**src/rtl/cache_line_arbiter_pkg.sv**
```systemverilog
// rtl/cache_line_arbiter_pkg.sv - shared types and constants for the cache line arbiter
package cache_line_arbiter_pkg;

    localparam int ADDR_W   = 32;
    localparam int LINE_W   = 256;
    localparam int OFFSET_W = 5;

    typedef enum logic [1:0] {
        IDLE,
        BUSY_I,
        BUSY_D,
        RELEASE
    } arb_state_t;

    typedef enum logic {
        OWN_I,
        OWN_D
    } arb_owner_t;

endpackage

```
**src/rtl/cache_line_arbiter_if.sv**
```systemverilog
// rtl/cache_line_arbiter_if.sv - cache-side and physical-memory-side signal bundle
interface cache_line_arbiter_if #(
    parameter int ADDR_W = 32,
    parameter int LINE_W = 256
);
    // I-cache miss path
    logic              i_read;
    logic [ADDR_W-1:0] i_address;
    logic              i_resp;
    logic              i_error;
    logic [LINE_W-1:0] i_rdata;

    // D-cache miss / writeback path
    logic              d_read;
    logic              d_write;
    logic [ADDR_W-1:0] d_address;
    logic [LINE_W-1:0] d_wdata;
    logic              d_resp;
    logic              d_error;
    logic [LINE_W-1:0] d_rdata;

    // physical memory port
    logic              pmem_read;
    logic              pmem_write;
    logic [ADDR_W-1:0] pmem_address;
    logic [LINE_W-1:0] pmem_wdata;
    logic              pmem_resp;
    logic              pmem_error;
    logic [LINE_W-1:0] pmem_rdata;

    // arbiter view
    modport master (
        input  i_read, i_address, d_read, d_write, d_address, d_wdata,
        input  pmem_resp, pmem_error, pmem_rdata,
        output i_resp, i_error, i_rdata, d_resp, d_error, d_rdata,
        output pmem_read, pmem_write, pmem_address, pmem_wdata
    );

    // caches and memory view
    modport slave (
        output i_read, i_address, d_read, d_write, d_address, d_wdata,
        output pmem_resp, pmem_error, pmem_rdata,
        input  i_resp, i_error, i_rdata, d_resp, d_error, d_rdata,
        input  pmem_read, pmem_write, pmem_address, pmem_wdata
    );

endinterface

```
**src/rtl/sat_counter32.sv**
```systemverilog
// rtl/sat_counter32.sv - 32-bit enabled counter that sticks at all-ones
module sat_counter32 (
    input  logic        clk,
    input  logic        rst_n,
    input  logic        en,
    output logic [31:0] count
);

    // count enabled cycles, holding at the maximum instead of wrapping
    always_ff @(posedge clk or negedge rst_n) begin
        if (!rst_n) begin
            count <= '0;
        end else if (en && (count != 32'hFFFF_FFFF)) begin
            count <= count + 32'd1;
        end
    end

endmodule

```
**src/rtl/cache_line_arbiter.sv**
```systemverilog
// rtl/cache_line_arbiter.sv - round-robin sharing of the line-wide memory port between I and D caches
module cache_line_arbiter
    import cache_line_arbiter_pkg::*;
#(
    parameter int ADDR_W   = cache_line_arbiter_pkg::ADDR_W,
    parameter int LINE_W   = cache_line_arbiter_pkg::LINE_W,
    parameter int OFFSET_W = cache_line_arbiter_pkg::OFFSET_W
) (
    input  logic                  clk,
    input  logic                  rst_n,
    cache_line_arbiter_if.master  bus,
    output logic [31:0]           conflict_count
);

    arb_state_t        state;
    arb_owner_t        last_grant;
    logic              cmd_read;
    logic              cmd_write;
    logic [ADDR_W-1:0] cmd_address;
    logic [LINE_W-1:0] cmd_wdata;

    logic i_req;
    logic d_req;
    logic grant_i;
    logic conflict;

    // line offset bits never reach memory
    logic unused_offset;
    assign unused_offset = ^{bus.i_address[OFFSET_W-1:0], bus.d_address[OFFSET_W-1:0]};

    assign i_req    = bus.i_read;
    assign d_req    = bus.d_read | bus.d_write;
    assign conflict = (state == IDLE) && i_req && d_req;
    // on a tie the side that did not win last time goes first
    assign grant_i  = i_req && (!d_req || (last_grant == OWN_D));

    // arbitration FSM and request latch; command outputs come straight from these registers
    always_ff @(posedge clk or negedge rst_n) begin
        if (!rst_n) begin
            state       <= IDLE;
            last_grant  <= OWN_D;
            cmd_read    <= 1'b0;
            cmd_write   <= 1'b0;
            cmd_address <= '0;
            cmd_wdata   <= '0;
        end else begin
            case (state)
                IDLE: begin
                    if (grant_i) begin
                        cmd_read    <= 1'b1;
                        cmd_write   <= 1'b0;
                        cmd_address <= {bus.i_address[ADDR_W-1:OFFSET_W], {OFFSET_W{1'b0}}};
                        cmd_wdata   <= '0;
                        state       <= BUSY_I;
                    end else if (d_req) begin
                        // a writeback takes priority over a read asserted alongside it
                        cmd_read    <= !bus.d_write;
                        cmd_write   <= bus.d_write;
                        cmd_address <= {bus.d_address[ADDR_W-1:OFFSET_W], {OFFSET_W{1'b0}}};
                        cmd_wdata   <= bus.d_write ? bus.d_wdata : '0;
                        state       <= BUSY_D;
                    end
                end
                BUSY_I, BUSY_D: begin
                    if (bus.pmem_resp) begin
                        cmd_read   <= 1'b0;
                        cmd_write  <= 1'b0;
                        last_grant <= (state == BUSY_I) ? OWN_I : OWN_D;
                        state      <= RELEASE;
                    end
                end
                RELEASE: begin
                    // gives the finished requester a cycle to drop its request
                    state <= IDLE;
                end
                default: begin
                    state <= IDLE;
                end
            endcase
        end
    end

    assign bus.pmem_read    = cmd_read;
    assign bus.pmem_write   = cmd_write;
    assign bus.pmem_address = cmd_address;
    assign bus.pmem_wdata   = cmd_wdata;

    // completion is routed combinationally to whichever side owns the port
    assign bus.i_resp  = (state == BUSY_I) && bus.pmem_resp;
    assign bus.d_resp  = (state == BUSY_D) && bus.pmem_resp;
    assign bus.i_error = (state == BUSY_I) && bus.pmem_resp && bus.pmem_error;
    assign bus.d_error = (state == BUSY_D) && bus.pmem_resp && bus.pmem_error;
    assign bus.i_rdata = bus.pmem_rdata;
    assign bus.d_rdata = bus.pmem_rdata;

    sat_counter32 u_conflict_counter (
        .clk   (clk),
        .rst_n (rst_n),
        .en    (conflict),
        .count (conflict_count)
    );

endmodule

```
**src/flat_wrapper.sv**
```systemverilog
// flat-port wrapper written by rule: the top's interface ports become plain ports
module cache_line_arbiter_flat import cache_line_arbiter_pkg::*;
#(
    parameter int ADDR_W   = cache_line_arbiter_pkg::ADDR_W,
    parameter int LINE_W   = cache_line_arbiter_pkg::LINE_W,
    parameter int OFFSET_W = cache_line_arbiter_pkg::OFFSET_W
)
  (clk, rst_n, conflict_count, bus_i_read, bus_i_address, bus_d_read, bus_d_write, bus_d_address, bus_d_wdata, bus_pmem_resp, bus_pmem_error, bus_pmem_rdata, bus_i_resp, bus_i_error, bus_i_rdata, bus_d_resp, bus_d_error, bus_d_rdata, bus_pmem_read, bus_pmem_write, bus_pmem_address, bus_pmem_wdata);
  cache_line_arbiter_if #(.ADDR_W(ADDR_W), .LINE_W(LINE_W)) bus_i ();
  input  logic clk;
  input  logic rst_n;
  output logic [31:0] conflict_count;
  input wire logic [$bits(bus_i.i_read)-1:0] bus_i_read;
  input wire logic [$bits(bus_i.i_address)-1:0] bus_i_address;
  input wire logic [$bits(bus_i.d_read)-1:0] bus_d_read;
  input wire logic [$bits(bus_i.d_write)-1:0] bus_d_write;
  input wire logic [$bits(bus_i.d_address)-1:0] bus_d_address;
  input wire logic [$bits(bus_i.d_wdata)-1:0] bus_d_wdata;
  input wire logic [$bits(bus_i.pmem_resp)-1:0] bus_pmem_resp;
  input wire logic [$bits(bus_i.pmem_error)-1:0] bus_pmem_error;
  input wire logic [$bits(bus_i.pmem_rdata)-1:0] bus_pmem_rdata;
  output wire logic [$bits(bus_i.i_resp)-1:0] bus_i_resp;
  output wire logic [$bits(bus_i.i_error)-1:0] bus_i_error;
  output wire logic [$bits(bus_i.i_rdata)-1:0] bus_i_rdata;
  output wire logic [$bits(bus_i.d_resp)-1:0] bus_d_resp;
  output wire logic [$bits(bus_i.d_error)-1:0] bus_d_error;
  output wire logic [$bits(bus_i.d_rdata)-1:0] bus_d_rdata;
  output wire logic [$bits(bus_i.pmem_read)-1:0] bus_pmem_read;
  output wire logic [$bits(bus_i.pmem_write)-1:0] bus_pmem_write;
  output wire logic [$bits(bus_i.pmem_address)-1:0] bus_pmem_address;
  output wire logic [$bits(bus_i.pmem_wdata)-1:0] bus_pmem_wdata;
  assign bus_i.i_read = bus_i_read;
  assign bus_i.i_address = bus_i_address;
  assign bus_i.d_read = bus_d_read;
  assign bus_i.d_write = bus_d_write;
  assign bus_i.d_address = bus_d_address;
  assign bus_i.d_wdata = bus_d_wdata;
  assign bus_i.pmem_resp = bus_pmem_resp;
  assign bus_i.pmem_error = bus_pmem_error;
  assign bus_i.pmem_rdata = bus_pmem_rdata;
  assign bus_i_resp = bus_i.i_resp;
  assign bus_i_error = bus_i.i_error;
  assign bus_i_rdata = bus_i.i_rdata;
  assign bus_d_resp = bus_i.d_resp;
  assign bus_d_error = bus_i.d_error;
  assign bus_d_rdata = bus_i.d_rdata;
  assign bus_pmem_read = bus_i.pmem_read;
  assign bus_pmem_write = bus_i.pmem_write;
  assign bus_pmem_address = bus_i.pmem_address;
  assign bus_pmem_wdata = bus_i.pmem_wdata;
  cache_line_arbiter #(.ADDR_W(ADDR_W), .LINE_W(LINE_W), .OFFSET_W(OFFSET_W)) u_core (.clk(clk), .rst_n(rst_n), .bus(bus_i), .conflict_count(conflict_count));
endmodule
```
**config.mk**
```make
export PLATFORM = asap7
export DESIGN_NAME = cache_line_arbiter_flat
export DESIGN_NICKNAME = d
export VERILOG_FILES = /design/src/rtl/cache_line_arbiter_pkg.sv /design/src/rtl/cache_line_arbiter_if.sv /design/src/rtl/sat_counter32.sv /design/src/rtl/cache_line_arbiter.sv /design/src/flat_wrapper.sv
export SDC_FILE = /design/constraint.sdc
export NUM_CORES = 1
export LEC_CHECK = 0
export BUFFER_PORTS_ARGS = -buffer_cell BUFx3_ASAP7_75t_R
export CELL_PAD_IN_SITES_DETAIL_PLACEMENT = 0
export CELL_PAD_IN_SITES_GLOBAL_PLACEMENT = 1
export CORE_AREA = 1 1 47.5 47.7
export CORNER = WC
export DETAILED_ROUTE_END_ITERATION = 10
export DIE_AREA = 0 0 48.5 48.7
export PLACE_DENSITY = 0.39
export SKIP_CTS_REPAIR_TIMING = 1
export SLEW_MARGIN = 20
export SYNTH_ARGS = -nofsm -noshare
export SYNTH_HDL_FRONTEND = slang
export SYNTH_SLANG_ARGS = --single-unit
```
**constraint.sdc**
```tcl
# times in ps, capacitances in fF
create_clock -name clk -period 560 [get_ports clk]
set_input_delay 28 -clock clk [delete_from_list [all_inputs] [get_ports clk]]
set_output_delay 28 -clock clk [all_outputs]
set_load 3 [all_outputs]
```
==> results of run 1 <==
==> metal layers <==
| metal | track usage, % | wire length [um] | vias to the layer above |
|---|---|---|---|
| M6 | 1.482 | 307 | 24 |
| M1 | - | - | 6551 |
| M5 | 3.009 | 1053 | 383 |
| M2 | 10.91 | 4233 | 10110 |
| M3 | 7.938 | 4170 | 1241 |
| M7 | 0.04892 | 14 | - |
| M4 | 6.072 | 2172 | 874 |
==> power by group <==
| part | switching [mW] | leakage (nW) | internal (mW) |
|---|---|---|---|
| clock | 0.247 | 307 | 0.412 |
| sequential | 0.0708 | 684 | 0.744 |
| combinational | 0.723 | 2660 | 0.603 |
| total | 1.04 | 3650 | 1.76 |
==> worst max-delay path by stage <==
stage	depth (start not counted)	start	endpoint
final	7	u_core.u_conflict_counter.count[3]$_DFFE_PN0P_	u_core.u_conflict_counter.count[26]$_DFFE_PN0P_
after global routing	7	u_core.u_conflict_counter.count[3]$_DFFE_PN0P_	u_core.u_conflict_counter.count[26]$_DFFE_PN0P_
after CTS	7	u_core.u_conflict_counter.count[3]$_DFFE_PN0P_	u_core.u_conflict_counter.count[28]$_DFFE_PN0P_
after detailed placement	7	u_core.u_conflict_counter.count[3]$_DFFE_PN0P_	u_core.u_conflict_counter.count[28]$_DFFE_PN0P_
after global placement	7	u_core.u_conflict_counter.count[3]$_DFFE_PN0P_	u_core.u_conflict_counter.count[28]$_DFFE_PN0P_
after floorplan	7	u_core.u_conflict_counter.count[2]$_DFFE_PN0P_	u_core.u_conflict_counter.count[15]$_DFFE_PN0P_
==> cells by family after synthesis <==
logic type	Yosys count	share of synthesized area [%]
compound gates	335	18.07
xor+xnor	18	1.255
buf+inv	939	24.73
flops	320	51.46
other cells	2	0.03711
simple gates	106	4.453
==> placed cells by master, fill, tap and decap left out, types with 5 or more instances in the layout <==
| cell type | netlist | final |
|---|---|---|
| INVx1 | 350 | 350 |
| BUFx2 | 587 | 558 |
| NAND2x1 | 33 | 33 |
| OA21x2 | 5 | 5 |
| AND2x2 | 10 | 10 |
| AOI21x1 | 33 | 33 |
| DFFASRHQNx1 | 320 | 320 |
| BUFx10 | 0 | 5 |
| BUFx5 | 0 | 7 |
| BUFx3 | 0 | 641 |
| OR4x1 | 11 | 11 |
| BUFx24 | 0 | 23 |
| NOR2x1 | 9 | 9 |
| AND3x1 | 9 | 9 |
| OAI21x1 | 5 | 5 |
| AO21x1 | 6 | 5 |
| XNOR2x1 | 5 | 5 |
| TIELOx1 | 1 | 5 |
| OR3x1 | 9 | 9 |
| TIEHIx1 | 1 | 320 |
| OA211x2 | 27 | 27 |
| AO22x1 | 257 | 257 |
| BUFx6f | 1 | 6 |
| XNOR2x2 | 13 | 13 |
==> worst max-delay path, cell delays in order, from the launching register on <==
cell and delay (ps):
DFFASRHQNx1 98, OR5x2 93, OR4x2 76, BUFx2 41
OR2x4 54, OR3x1 50, OR3x1 54, XNOR2x2 46
==> area by class of cell <==
class	count	area, sq um
fill	8833	1823
multi-input combinational	459	56.06
timing repair buffer	1213	99.06
tap	431	12.57
tie	325	14.22
clock inverter	12	2.377
inverter	351	15.37
sequential	320	121.3
clock buffer	36	12.71
==> state kept, by name (all words and copies together) (netlist names) <==
name / flops
u_core.bus.pmem_address: 27
u_core.bus.pmem_read: 1
u_core.bus.pmem_wdata: 256
u_core.bus.pmem_write: 1
u_core.last_grant: 1
u_core.state: 2
u_core.u_conflict_counter.count: 32
==> metrics by stage <==
stage	instances	setup slack (ps)	power, mW
after floorplan	2043	22.98	1.563
after global placement	2572	17.18	2.032
after detailed placement	2572	21.72	2.029
after CTS	2620	8.182	2.705
after global routing	3147	0.3700	2.956
final	3147	10.40	2.803
==> out/results.tsv, run 1 <==
metric	value	unit
hold crit path type	primary input to flop	
yosys warns	1	
WP data required	648	ps
relative slew slack	28.44	%
routed vias/inst	6.096	
Fin. Hold Viols	114	
Util after Layout	15.47	%
htree depth	1	
Initial Util	10.93	%
# rows	172	
peak fanout along the critical path	3	
final setup violation count	0	
clk root buf	BUFx16f	
first-pass GRT wire length	14720	um
Hold Path End	u_core.bus.pmem_wdata[209]$_DFFE_PN0P_	
Area Overhead vs Synth	41.54	%
min Tclk post-route	549.6	ps
reg-to-reg slack, setup	10	ps
CP endpoint kind	flop	
clk buf depth	3	
IO Pins	1421	
routed len/inst	3.798	um
Syn Area/Cell	0.1371	sq um
register area share after synthesis	51.46	%
CTS tree	built	
Synth area leader	DFFASRHQNx1	
worst r2r dst	u_core.u_conflict_counter.count[26]$_DFFE_PN0P_	
ant diodes	0	
area share of the leading cell type in the synthesized netlist	51.46	%
# Max-Cap Violations	0	
Peak VDD IR	2.698	mV
Peak Freq	1820	MHz
status	finished, violations left	
Die Span X	48.50	um
Mapped Area	235.7	sq um
GRT overflow	0	
synth top area cells	DFFASRHQNx1 (51%), BUFx2 (18%), AO22x1 (14%), INVx1 (6.5%), AOI21x1 (1.6%)	
synthesized instance count	1720	
DIE HEIGHT	48.70	um
reg2reg path depth	7	
Final #Nets	3279	
drt initial violations	292	
GPL Wtd Cong	0.5405	
Main synth FF type	DFFASRHQNx1	
Die Area	2362	sq um
core area	2157	sq um
post-route cell area	333.7	sq um
largest net degree at the start of global routing	73	
most numerous cell in the Yosys netlist	BUFx2	
Commonest cells post-synth	BUFx2 (587), INVx1 (350), DFFASRHQNx1 (320), AO22x1 (257)	
DRC violations left	0	
WHS	-67.57	ps
worst hold stages	2	
critical path launch point type	flop	
Vias	19183	
Distinct cells, synth	34	
clock insertion delay at the later pin of the skew report	125	ps
reported leakage power	3652	nW
Post-DP Area	279.8	sq um
Pre-Repair DR Iteration Count	4	
Setup CP Type	flop to flop	
port bufs	637	
hpwl dp	9519	um
pwr dens	8401	nW/um^2
clock net sink count	320	
RSZ-0062 raised after global routing	false	
Inserted Clock Buffers	26	
vias in the first global route	15083	
period utilization	98.14	%
share of cells above drive strength 1	49.12	%
Async SR Flop Fraction	100.0	%
setup TNS	0	ps
min-delay src	bus_d_wdata[209]	
clk_skew	12.73	ps
final wirelength	11950	um
Slew Viols, Final	0	
global-route usage over all layers	5.669	%
antenna-violating nets left	0	
clock-pin slew on the worst setup and hold paths	23	ps
crit path DAT	637	ps
Worst-Margin Slew	229.0	ps
FF-to-FF Start	u_core.u_conflict_counter.count[3]$_DFFE_PN0P_	
failing checks	negative hold slack	
Yosys reg bits	320	
Note: power is estimated with default switching activity, not from simulation.
==> run 2: changes to the inputs <==
--- a/config.mk
+++ b/config.mk
@@ -8,13 +8,15 @@
 export BUFFER_PORTS_ARGS = -buffer_cell BUFx3_ASAP7_75t_R
 export CELL_PAD_IN_SITES_DETAIL_PLACEMENT = 0
 export CELL_PAD_IN_SITES_GLOBAL_PLACEMENT = 1
-export CORE_AREA = 1 1 47.5 47.7
+export CORE_AREA = 1 1 47.6 47.8
 export CORNER = WC
 export DETAILED_ROUTE_END_ITERATION = 10
-export DIE_AREA = 0 0 48.5 48.7
+export DIE_AREA = 0 0 48.6 48.8
 export PLACE_DENSITY = 0.39
 export SKIP_CTS_REPAIR_TIMING = 1
 export SLEW_MARGIN = 20
 export SYNTH_ARGS = -nofsm -noshare
 export SYNTH_HDL_FRONTEND = slang
+export SYNTH_HIERARCHICAL = 1
+export SYNTH_MINIMUM_KEEP_SIZE = 0
 export SYNTH_SLANG_ARGS = --single-unit
==> constraint.sdc (replaced) <==
# times in ps, capacitances in fF
create_clock -name clk -period 610 [get_ports clk]
set_input_delay 30.5 -clock clk [delete_from_list [all_inputs] [get_ports clk]]
set_output_delay 30.5 -clock clk [all_outputs]
set_load 3 [all_outputs]
==> run 2 against run 1 <==
Compared with the run above: the run still ends with negative hold slack unresolved; clock skew increased by 1.8 ps; design area grew 1.7%; critical endpoint is now u_core/bus.pmem_wdata[71]$_DFFE_PN0P_; critical path depth stayed put.
==> out/results.tsv, run 2 <==
metric	value	unit
clock insertion delay at the later pin of the skew report	127	ps
status	finished, violations left	
# rows	173	
WP data required	724	ps
period utilization	94.18	%
Synth area leader	DFFASRHQNx1	
WHS	-65.84	ps
clk buf depth	3	
clk root buf	BUFx16f	
clock net sink count	320	
max reg flops	256	
DIE HEIGHT	48.80	um
ant diodes	0	
synthesized instance count	1739	
most numerous cell in the Yosys netlist	BUFx2	
Peak VDD IR	2.174	mV
Initial Util	11.24	%
Util after Layout	15.61	%
Async SR Flop Fraction	100.0	%
largest net degree at the start of global routing	55	
Setup CP Type	flop to flop	
most common cell after layout, fill and taps aside	BUFx3	
CTS tree	built	
Worst-Margin Slew	231.6	ps
clk_skew	14.54	ps
Distinct cells, synth	39	
final wirelength	12300	um
Yosys reg bits	320	
IO Pins	1421	
share of cells above drive strength 1	57.44	%
drt initial violations	352	
Peak Freq	1741	MHz
setup TNS	0	ps
vias in the first global route	15460	
peak fanout along the critical path	45	
port bufs	637	
first-pass GRT wire length	15210	um
area share of the leading cell type in the synthesized netlist	49.62	%
GRT overflow	0	
Main synth FF type	DFFASRHQNx1	
final setup violation count	0	
Fin. Hold Viols	141	
failing checks	negative hold slack	
Die Span X	48.60	um
post-route cell area	339.4	sq um
# Max-Cap Violations	0	
Mapped Area	244.5	sq um
RSZ-0062 raised after global routing	false	
min Tclk post-route	574.5	ps
routed vias/inst	6.163	
Commonest cells post-synth	BUFx2 (549), INVx1 (323), DFFASRHQNx1 (320), AO22x2 (229), BUFx3 (37)	
Inserted Clock Buffers	26	
Vias	19438	
routed len/inst	3.899	um
Tot Pwr	2.935	mW
Area Overhead vs Synth	38.81	%
core area	2174	sq um
register area share after synthesis	49.62	%
crit path DAT	689	ps
most frequent cells in the layout	BUFx3 (644), BUFx2 (555), INVx1 (323), DFFASRHQNx1 (320), TIEHIx1 (320)	
Die Area	2372	sq um
GPL Wtd Cong	0.5509	
htree depth	1	
Syn Area/Cell	0.1406	sq um
Fillers	8933	
hpwl dp	9873	um
reported leakage power	3850	nW
Slew Viols, Final	0	
Pre-Repair DR Iteration Count	4	
pwr dens	8649	nW/um^2
DRC violations left	0	
relative slew slack	27.62	%
CP endpoint kind	flop	
hold crit path type	primary input to flop	
Post-DP Area	286.9	sq um
clock-pin slew on the worst setup and hold paths	22	ps
global-route usage over all layers	5.796	%
Final #Nets	3286	
yosys warns	34	
critical path launch point type	flop	
synth top area cells	DFFASRHQNx1 (50%), BUFx2 (16%), AO22x2 (14%), INVx1 (5.8%), AOI22x1 (1.7%)	
antenna-violating nets left	0	
-- run 2: worst paths after layout --
check,start,to,slack [ps],cells past startpoint
max,u_core/state[1]$_DFFE_PN0P_,u_core/bus.pmem_wdata[71]$_DFFE_PN0P_,36,7
min,bus_d_wdata[121],u_core/bus.pmem_wdata[121]$_DFFE_PN0P_,-66,2
min in group asynchronous,rst_n,u_core/bus.pmem_wdata[84]$_DFFE_PN0P_,20,5
min reg2reg,u_core/bus.pmem_address[10]$_DFFE_PN0P_,u_core/bus.pmem_address[10]$_DFFE_PN0P_,84,1
max in group asynchronous,rst_n,u_core/bus.pmem_wdata[74]$_DFFE_PN0P_,479,5
max reg2reg,u_core/state[1]$_DFFE_PN0P_,u_core/bus.pmem_wdata[71]$_DFFE_PN0P_,36,7
-- run 2: cell families (layout without fill, tap and decap cells) --
group           count (synthesis)  after routing  synth area share (%)
buf+inv                       925           1585                 24.25
compound gates                366            366                 20.63
flops                         320            320                 49.62
simple gates                  109            109                 4.389
xor+xnor                       16             16                 1.056
other cells                     3            325               0.05367
-- run 2: cell type report --
| class | count | area [sq um] | share of cell area, % |
|---|---|---|---|
| clock buffers | 35 | 12.67 | 3.733 |
| clock inverters | 11 | 1.283 | 0.3781 |
| inverters | 324 | 14.19 | 4.180 |
| multi-input cells | 491 | 63.76 | 18.79 |
| flip-flops and latches | 320 | 121.3 | 35.75 |
| well taps | 433 | 12.63 | 3.721 |
| tie cells | 325 | 14.22 | 4.189 |
| repair buffers | 1215 | 99.32 | 29.27 |
-- run 2: per-stage QoR --
| stage | setup slack, ps | instances |
|---|---|---|
| after floorplan | 43.12 | 2061 |
| after global placement | 65.74 | 2581 |
| after detailed placement | 64.58 | 2581 |
| after CTS | 35.99 | 2627 |
| after global routing | 15.38 | 3154 |
| final | 35.52 | 3154 |
-- run 2: routing by layer --
metal	GRT usage [%]	wire, um	up-vias
M7	0	3	-
M6	2.058	436	28
M5	1.884	749	465
M4	6.897	2516	746
M3	8.509	4370	1167
M2	10.83	4223	10337
M1	-	-	6695
-- run 2: power by group --
part / internal, mW / switching [mW] / leakage (nW) / total, mW
Clock: 0.374 / 0.216 / 300 / 0.591
Sequential: 0.752 / 0.0749 / 683 / 0.827
Combinational: 0.717 / 0.797 / 2870 / 1.52
-- run 2: critical path, stage by stage (launching register included) --
cell         delay (ps)
DFFASRHQNx1         118
AND2x4               56
BUFx2                69
OA211x2              95
BUFx6f               40
BUFx5                64
AO22x2               65
BUFx2                30
==> run 3: changes to the inputs <==
--- a/config.mk
+++ b/config.mk
@@ -5,14 +5,15 @@
 export SDC_FILE = /design/constraint.sdc
 export NUM_CORES = 1
 export LEC_CHECK = 0
+export ABC_AREA = 1
 export BUFFER_PORTS_ARGS = -buffer_cell BUFx3_ASAP7_75t_R
 export CELL_PAD_IN_SITES_DETAIL_PLACEMENT = 0
 export CELL_PAD_IN_SITES_GLOBAL_PLACEMENT = 1
-export CORE_AREA = 1 1 47.6 47.8
+export CORE_AREA = 1 1 47.8 48
 export CORNER = WC
 export DETAILED_ROUTE_END_ITERATION = 10
-export DIE_AREA = 0 0 48.6 48.8
-export PLACE_DENSITY = 0.39
+export DIE_AREA = 0 0 48.8 49
+export PLACE_DENSITY = 0.43
 export SKIP_CTS_REPAIR_TIMING = 1
 export SLEW_MARGIN = 20
 export SYNTH_ARGS = -nofsm -noshare
==> run 3 against run 2 <==
Compared with the run above: the flow still finishes with violations (negative hold slack); die area grew 0.82%; clock power decreased by 3%; first-iteration DRC count fell by 5.4%; via count increased by 15%; clock skew is 1.9 ps lower; power rose by 16%; largest cell class unchanged; highest routed layer unchanged.
==> out/results.tsv, run 3 <==
metric	value	unit
status	finished, violations left	
failing checks	negative hold slack	
most numerous cell in the Yosys netlist	INVx1	
routed len/inst	2.866	um
Setup CP Type	flop to flop	
clk buf depth	3	
final setup violation count	0	
crit path DAT	595	ps
WHS	-62.78	ps
routed vias/inst	5.542	
area share of the leading cell type in the synthesized netlist	39.76	%
Die Area	2391	sq um
hpwl dp	9207	um
M3 wire length	4284	um
ant diodes	0	
final wirelength	11510	um
Area Overhead vs Synth	33.83	%
DRC violations left	0	
Die Span X	48.80	um
worst hold stages	3	
reg-to-reg slack, setup	101	ps
Peak Freq	1963	MHz
clk_skew	12.64	ps
DIE HEIGHT	49	um
Fin. Hold Viols	115	
GRT overflow	0	
clock-pin slew on the worst setup and hold paths	20	ps
port bufs	637	
critical path launch point type	flop	
period utilization	83.51	%
yosys warns	34	
WL M4	1913	um
largest net degree at the start of global routing	62	
Mapped Area	305.1	sq um
WP data required	695	ps
Distinct cells, synth	27	
M2 WL	4265	um
register area share after synthesis	39.76	%
clk root buf	BUFx16f	
pre-CTS setup slack	97.07	ps
antenna-violating nets left	0	
most common cell after layout, fill and taps aside	BUFx2	
CTS tree	built	
clock insertion delay at the later pin of the skew report	121	ps
Inserted Clock Buffers	25	
Peak VDD IR	2.689	mV
min-delay src	bus_d_wdata[197]	
max reg flops	256	
post-route cell area	408.3	sq um
Worst-Margin Slew	222.0	ps
hold crit path type	primary input to flop	
GPL Wtd Cong	0.5401	
share of cells above drive strength 1	48.37	%
Final #Nets	4148	
Hold Path End	u_core/bus.pmem_wdata[197]$_DFFE_PN0P_	
first-pass GRT wire length	14860	um
Critical Path Slowest Stage Cell	DFFASRHQNx1	
Pre-Repair DR Iteration Count	4	
relative slew slack	30.64	%
# rows	173	
Vias	22257	
clock net sink count	320	
# Max-Cap Violations	0	
worst-path cell chain	NOR2x1 -> NAND2x2 -> NOR2x1 -> NAND2x1 -> INVx2 -> NAND2x2 -> NAND2x1 -> XOR2x2	
PnR worst setup slack	100.6	ps
htree depth	1	
Yosys reg bits	320	
setup TNS	0	ps
pwr dens	8342	nW/um^2
FF-to-FF Start	u_core/u_conflict_counter/count[19]$_DFFE_PN0P_	
RSZ-0062 raised after global routing	false	
CP endpoint kind	flop	
Slew Viols, Final	0	
worst r2r dst	u_core/u_conflict_counter/count[5]$_DFFE_PN0P_	
global-route usage over all layers	5.431	%
IO Pins	1421	
Initial Util	13.97	%
Async SR Flop Fraction	100.0	%
Post-DP Area	344.5	sq um
min Tclk post-route	509.4	ps
synthesized instance count	2432	
Synth area leader	DFFASRHQNx1	
peak fanout along the critical path	14	
reported leakage power	4607	nW
Main synth FF type	DFFASRHQNx1	
Syn Area/Cell	0.1254	sq um
most frequent cells in the layout	BUFx2 (700), BUFx3 (651), INVx1 (611), DFFASRHQNx1 (320), TIEHIx1 (320)	
Commonest cells post-synth	INVx1 (611), BUFx2 (529), DFFASRHQNx1 (320), OAI21x1 (274), NAND2x2 (257)	
core area	2184	sq um
vias in the first global route	18613	
slowest stage delay, CP	112	ps
reg2reg path depth	8	
Tot Pwr	3.406	mW
synth top area cells	DFFASRHQNx1 (40%), BUFx2 (13%), NAND2x2 (12%), OAI21x1 (10%), INVx1 (8.8%)	
drt initial violations	333	
-- run 3: changes by cell type after synthesis, moves of 76 or more --
cell / change
NAND2x1: +76
NOR2x1: +109
OAI21x1: +246
INVx1: +288
NAND2x2: +256
AO22x2: -229
-- run 3: layout make-up --
class	instances	area [sq um]
clock buffer	35	12.25
clock inverter	10	1.327
fill	9650	1776
inverter	615	26.96
multi-input combinational	899	106.8
sequential	320	121.3
tap	433	12.63
tie	325	14.22
timing repair buffer	1379	112.7
-- run 3: kinds of logic after synthesis --
logic type | synth area share (%)
xor+xnor | 1.157
other cells | 0.04301
flops | 39.76
compound gates | 13.28
buf+inv | 25.17
simple gates | 20.59
-- run 3: worst max-delay path, delay by kind of cell, from the launching register on --
family | cells | cell delay, ps
AND/OR/NAND/NOR | 6 | 273
flip-flops | 1 | 112
XOR/XNOR | 1 | 56
buffers and inverters | 1 | 30
-- run 3: worst max-delay path by stage --
stage	startpoint	endpoint	slack [ps]	cells past startpoint
finish	u_core/u_conflict_counter/count[19]$_DFFE_PN0P_	u_core/u_conflict_counter/count[5]$_DFFE_PN0P_	101	8
global route	u_core/state[1]$_DFFE_PN0P_	u_core/bus.pmem_wdata[108]$_DFFE_PN0P_	68	10
CTS	u_core/u_conflict_counter/count[17]$_DFFE_PN0P_	u_core/u_conflict_counter/count[5]$_DFFE_PN0P_	86	8
detailed placement	u_core/u_conflict_counter/count[17]$_DFFE_PN0P_	u_core/u_conflict_counter/count[5]$_DFFE_PN0P_	97	8
global placement	bus_d_write	u_core/bus.pmem_wdata[160]$_DFFE_PN0P_	95	9
floorplan	bus_i_read	u_core/u_conflict_counter/count[13]$_DFFE_PN0P_	93	11
-- run 3: where the power goes --
| part | total, mW | internal [mW] | switching [mW] |
|---|---|---|---|
| clock network | 0.572 | 0.359 | 0.213 |
| registers | 0.848 | 0.777 | 0.0704 |
| logic | 1.99 | 0.790 | 1.19 |
-- run 3: routing by layer --
layer | vias up | part of all wire, % | global-route usage, %
M3 | 1137 | 37 | 8.198
M7 | - | 0.017 | 0
M6 | 22 | 2.6 | 1.418
M1 | 8413 | - | -
M4 | 767 | 17 | 4.923
M2 | 11478 | 37 | 11.29
M5 | 440 | 6.5 | 2.117
-- run 3: stage by stage --
stage / utilization, % / std cells / hold WS (ps)
2_1_floorplan: - / 2754 / -12.34
3_3_place_gp: 15.76 / 3294 / 39.10
3_5_place_dp: 15.77 / 3296 / 40.42
4_1_cts: 16.39 / 3341 / -110.4
5_1_grt: 18.69 / 4016 / -73.41
6_report: 18.69 / 4016 / -62.78
